--- config.mk ---
export PLATFORM = ihp-sg13g2
export DESIGN_NAME = player_ctrl
export DESIGN_NICKNAME = d
export VERILOG_FILES = /design/src/rtl/player_ctrl.sv
export SDC_FILE = /design/constraint.sdc
export NUM_CORES = 1
export LEC_CHECK = 0
export BUFFER_PORTS_ARGS = -buffer_cell sg13g2_buf_2
export CORE_UTILIZATION = 45
export DETAILED_ROUTE_END_ITERATION = 8
export PLACE_DENSITY = 0.8
export SETUP_SLACK_MARGIN = 0.2
export SLEW_MARGIN = 20
export SYNTH_ARGS = -nofsm -noshare
export SYNTH_HDL_FRONTEND = slang
export SYNTH_SLANG_ARGS = --single-unit
--- constraint.sdc ---
create_clock -name clk -period 2.2 [get_ports clk]
set_clock_uncertainty 0.15 [all_clocks]
set_input_delay 0.33 -clock clk [delete_from_list [all_inputs] [get_ports clk]]
set_output_delay 0.33 -clock clk [all_outputs]
set_load 0.005 [all_outputs]
--- src/rtl/player_ctrl.sv ---
// rtl/player_ctrl.sv - player sprite position, lives and alive/shoot/hit/dead control.
// Optional blinking while hit is enabled by defining PLAYER_BLINK_EN.
module player_ctrl #(
    parameter int OBJECT_WIDTH_X = 40,
    parameter int OBJECT_HEIGHT_Y = 40,
    parameter int SCREEN_WIDTH = 640,
    parameter int START_X = 300,
    parameter int PLAYER_Y = 400,
    parameter int SPEED = 4,
    parameter int LIVES = 3,
    parameter int FREEZE_FRAMES = 8,
    parameter int HIT_FRAMES = 64
) (
    input  logic        clk,
    input  logic        reset,
    input  logic        startOfFrame,
    input  logic [10:0] pixelX,
    input  logic [10:0] pixelY,
    input  logic        leftKey,
    input  logic        rightKey,
    input  logic        shootKey,
    input  logic        restartKey,
    input  logic        hitBall,
    input  logic        ropeBusy,
    output logic [10:0] topLeftX,
    output logic [10:0] topLeftY,
    output logic [10:0] offsetX,
    output logic [10:0] offsetY,
    output logic        insideRectangle,
    output logic        fire,
    output logic [1:0]  livesLeft,
    output logic        gameOver
);

    typedef enum logic [1:0] {ALIVE, SHOOT, HIT, DEAD} state_t;

    localparam int CNT_MAX = (HIT_FRAMES > FREEZE_FRAMES) ? HIT_FRAMES : FREEZE_FRAMES;
    localparam int CNT_W = (CNT_MAX < 8) ? 3 : $clog2(CNT_MAX + 1);
    localparam logic [CNT_W-1:0] FREEZE_LAST = CNT_W'(FREEZE_FRAMES - 1);
    localparam logic [CNT_W-1:0] HIT_LAST = CNT_W'(HIT_FRAMES - 1);
    localparam logic signed [12:0] MAX_X = 13'(SCREEN_WIDTH - OBJECT_WIDTH_X);
    localparam logic signed [12:0] STEP = 13'(SPEED);

    state_t           state, state_next;
    logic [CNT_W-1:0] cnt, cnt_next;
    logic [10:0]      x_next;
    logic [1:0]       lives_next;
    logic             fire_next;
    logic             shoot_prev;
    logic             shoot_edge;
    logic signed [12:0] x_ext, x_left, x_right;
    logic [10:0]      x_dec, x_inc;
    logic             rect_x, rect_y, rect, draw;

    assign topLeftY   = 11'(PLAYER_Y);
    assign gameOver   = (state == DEAD);
    assign shoot_edge = shootKey & ~shoot_prev;

    // Extended signed arithmetic so a step left from near 0 clamps instead of wrapping.
    assign x_ext   = signed'({2'b00, topLeftX});
    assign x_left  = x_ext - STEP;
    assign x_right = x_ext + STEP;
    assign x_dec   = (x_left < 13'sd0) ? 11'd0 : x_left[10:0];
    assign x_inc   = (x_right > MAX_X) ? MAX_X[10:0] : x_right[10:0];

    assign rect_x = ({1'b0, pixelX} >= {1'b0, topLeftX}) &&
                    ({1'b0, pixelX} < ({1'b0, topLeftX} + 12'(OBJECT_WIDTH_X)));
    assign rect_y = ({1'b0, pixelY} >= 12'(PLAYER_Y)) &&
                    ({1'b0, pixelY} < 12'(PLAYER_Y + OBJECT_HEIGHT_Y));
    assign rect   = rect_x && rect_y;
`ifdef PLAYER_BLINK_EN
    assign draw = rect && (state != DEAD) && !((state == HIT) && cnt[2]);
`else
    assign draw = rect && (state != DEAD);
`endif

    always_ff @(posedge clk) begin
        if (reset) begin
            state <= ALIVE;
        end else begin
            state <= state_next;
        end
    end

    always_comb begin
        state_next = state;
        x_next     = topLeftX;
        lives_next = livesLeft;
        cnt_next   = cnt;
        fire_next  = 1'b0;
        unique case (state)
            ALIVE, SHOOT: begin
                if (hitBall) begin
                    lives_next = livesLeft - 2'd1;
                    cnt_next   = '0;
                    state_next = (livesLeft == 2'd1) ? DEAD : HIT;
                end else if (state == ALIVE) begin
                    if (startOfFrame && leftKey && !rightKey) begin
                        x_next = x_dec;
                    end else if (startOfFrame && rightKey && !leftKey) begin
                        x_next = x_inc;
                    end
                    if (shoot_edge && !ropeBusy) begin
                        fire_next  = 1'b1;
                        state_next = SHOOT;
                        cnt_next   = '0;
                    end
                end else if (startOfFrame) begin
                    if (cnt == FREEZE_LAST) begin
                        state_next = ALIVE;
                        cnt_next   = '0;
                    end else begin
                        cnt_next = cnt + 1'b1;
                    end
                end
            end
            HIT: begin
                if (startOfFrame) begin
                    if (cnt == HIT_LAST) begin
                        state_next = ALIVE;
                        x_next     = 11'(START_X);
                        cnt_next   = '0;
                    end else begin
                        cnt_next = cnt + 1'b1;
                    end
                end
            end
            DEAD: begin
                if (restartKey) begin
                    state_next = ALIVE;
                    lives_next = 2'(LIVES);
                    x_next     = 11'(START_X);
                    cnt_next   = '0;
                end
            end
            default: state_next = ALIVE;
        endcase
    end

    always_ff @(posedge clk) begin
        if (reset) begin
            topLeftX        <= 11'(START_X);
            livesLeft       <= 2'(LIVES);
            cnt             <= '0;
            fire            <= 1'b0;
            shoot_prev      <= 1'b0;
            insideRectangle <= 1'b0;
            offsetX         <= '0;
            offsetY         <= '0;
        end else begin
            topLeftX        <= x_next;
            livesLeft       <= lives_next;
            cnt             <= cnt_next;
            fire            <= fire_next;
            shoot_prev      <= shootKey;
            insideRectangle <= draw;
            offsetX         <= rect ? (pixelX - topLeftX) : 11'd0;
            offsetY         <= rect ? (pixelY - 11'(PLAYER_Y)) : 11'd0;
        end
    end

endmodule

==> flow_metrics.py <==
metrics = {
    "outcome": {
        "outcome": "complete, no violations",
    },
    "clock_network": {
        "max-clock-path-buffers": 2,
        "clock_latency_ps": 230,
        "cts-htree-levels": 3,
        "cts_hold_buf": 0,
        "cts_sinks": 45,
        "cts_buffers": 9,
        "cts_tree": "done",
        "postCtsSetupRepairBufs": 0,
        "root_buffer": "buf_4",
        "cts_resized": 0,
        "clkTransAtPathRegs_ps": 50,
    },
    "synthesis": {
        "synth_common_cells": "dfrbpq_1 (45), nor2_1 (36), buf_1 (30), o21ai_1 (25), a21oi_1 (24)",
        "synth_cell_types": 31,
        "synth-seq-cells": 45,
        "synth_cells": 351,
        "synth_area_um2": 5070,
        "yosysWarnings": 1,
        "synth.avg_cell_area_um2": 14.4,
        "synth-main-ff-cell": "dfrbpq_1",
        "synth.most_common_cell": "dfrbpq_1",
        "synth_area_leaders": "dfrbpq_1 (43%), nor2_1 (5.2%), o21ai_1 (4.5%)",
        "netlist.area_leader.share": 0.435,
        "ys_seq_area_frac": 0.435,
        "yosys.area.top_type": "dfrbpq_1",
    },
    "final_layout": {
        "n_antenna_cell": 0,
        "finalCoreUtilization": 0.574,
        "nets": 516,
        "final_layout_size_suffix_gt1_frac": 0.156,
        "syn_to_final_growth_pct": 22.1,
    },
    "power_and_ir_drop": {
        "peakVddDrop_mv": 2.65,
        "p_leak_nw": 306,
        "p_per_area_nw_per_um2": 268,
        "total_power_mw": 1.66,
    },
    "run": {
        "cap_violations": 0,
    },
    "global_route": {
        "grt_pass1_vias": 2591,
        "grt_overflow_total": 0,
        "grt_pass1_wl_mm": 15.6,
        "grt_max_degree": 9,
        "antenna_found_initial": 0,
        "grt_use_total": 0.0689,
    },
    "floorplan": {
        "ios": 80,
        "nWellTaps": 0,
        "core_um2": 10800,
        "start_util": 0.470,
        "die_y_um": 141,
        "fp.dieW_um": 141,
        "fp.dieArea_um2": 19900,
        "rows": 27,
    },
    "worst_setup_path": {
        "critPathSlowestCell": "dfrbpq_1",
        "critPathMaxFanout": 8,
        "crit_path_cell_trace": "a21o_1 > and2_2 > mux2_1 > a221oi_1 > nand3_1 > o21ai_1 > buf_1 > nor2_1",
        "crit_path_end_kind": "register",
        "arrival_ps": 1720,
        "cp.required_ps": 2160,
        "cp_slowest_stage_delay_ps": 210,
        "cp_top_family": "compound AO/OA/AOI/OAI gates",
        "crit_buf_inv": 1,
        "critPathKind": "reg -> reg",
        "crit_path_start_kind": "register",
    },
    "route": {
        "routed_via_density": 5.41,
        "drt_iter0_markers": 164,
        "routed_wl_mm": 10.0,
        "via_count": 2629,
        "first_pass_iters": 4,
        "antenna_left": 0,
        "post_drt_wl_per_cell_um": 20.7,
        "drcViolationCount": 0,
    },
    "timing": {
        "setup_violations": 0,
        "fin_tns_setup_ps": 0,
        "slew_viol_final": 0,
        "final.min_clock_period_ps": 1760,
        "drv_fanout": 0,
        "max_slew_margin": 0.872,
        "fmax_ghz": 0.569,
        "finalHoldViolations": 0,
        "period_share": 0.799,
        "rsz0062_at_grt": "no",
        "tightestPinTransition_ps": 320,
    },
    "placed_design": {
        "dpl.hpwl_mm": 8.07,
        "gp_congestion": 0.485,
        "port_buffers": 66,
    },
    "min_path": {
        "min_path_type": "in -> reg",
    },
}
-- worst reg2reg max path: cells and delay by family, from the launching register on --
family | cells | stage delay [ps]
compound gates | 3 | 580
buf+inv | 1 | 200
flops | 1 | 210
mux | 1 | 160
simple gates | 3 | 330
-- stage by stage --
stage / instance area [µm²] / setup slack, ps / hold slack (ps) / cells
global route: 6190 / 313 / 73.6 / 486
floorplan: 5550 / 587 / 141 / 417
detailed placement: 6030 / 331 / 176 / 473
CTS: 6180 / 298 / 78.1 / 485
global placement: 6030 / 423 / 165 / 473
finish: 6190 / 441 / 91.6 / 486
-- sequential cells by signal, indices dropped and copies added (netlist names) --
name / cells
shoot_prev: 1
insideRectangle: 1
fire: 1
state: 2
offsetY: 11
offsetX: 11
topLeftX: 9
cnt: 7
livesLeft: 2
-- layout make-up --
cell class	count	area, µm²
clock inverter	3	16.3
sequential	45	2200
multi-input combinational	253	2470
inverter	18	98.0
fill	636	4590
clock buffer	9	131
timing repair buffer	90	773
tie	68	494
-- final timing paths --
kind                                    to         from  cells past startpoint  slack (ps)
worst max-delay path            offsetY[5]  topLeftX[3]                      8         440
worst min-delay path            offsetY[4]    pixelY[4]                      2          90
worst max register to register  offsetY[5]  topLeftX[3]                      8         440
worst min register to register        fire   shoot_prev                      3         180
-- layer usage --
metal	part of all wire	wire length (µm)	global-route usage	vias to the layer above
Metal1	-	-	-	1418
Metal2	0.52	5240	0.177	1127
Metal3	0.44	4420	0.106	84
Metal4	0.038	380	0.00164	0
Metal5	0	0	0	-
-- kinds of logic (layout without fill, tap and decap cells) --
kind of cell	after synthesis	count (layout)	share of synthesized area
DFF	45	45	0.435
buffers and inverters	51	120	0.0745
muxes	3	3	0.0107
other	2	68	0.00286
xor gates and xnor gates	14	14	0.0401
AOI/OAI and AO/OA	77	77	0.158
and+or+nand+nor	159	159	0.279
-- cells in the final DEF, fill, tap and decap left out --
cell and instances:
mux2_1 3, and2_2 1, tielo 20, xnor2_1 11, a21o_1 8, or4_1 1
nand3b_1 4, nand2_1 15, nor4_1 6, nand3_1 11, a221oi_1 10, and4_1 3
xor2_1 3, nand4_1 3, nor3_1 13, and3_1 2, dfrbpq_1 45, buf_2 66
and2_1 12, buf_4 9, nand2b_1 23, buf_1 24, or2_1 10, tiehi 48
o21ai_1 25, nor2_1 36, nor2b_1 18, a22oi_1 10, a21oi_1 24, inv_1 21
or3_1 1
-- report_power, final --
part | total (mW) | internal (mW) | switching [mW]
Sequential | 1.12 | 1.11 | 0.00992
Combinational | 0.197 | 0.0847 | 0.113
Clock | 0.339 | 0.155 | 0.184
No activity file was read; power rests on OpenSTA's default activity.
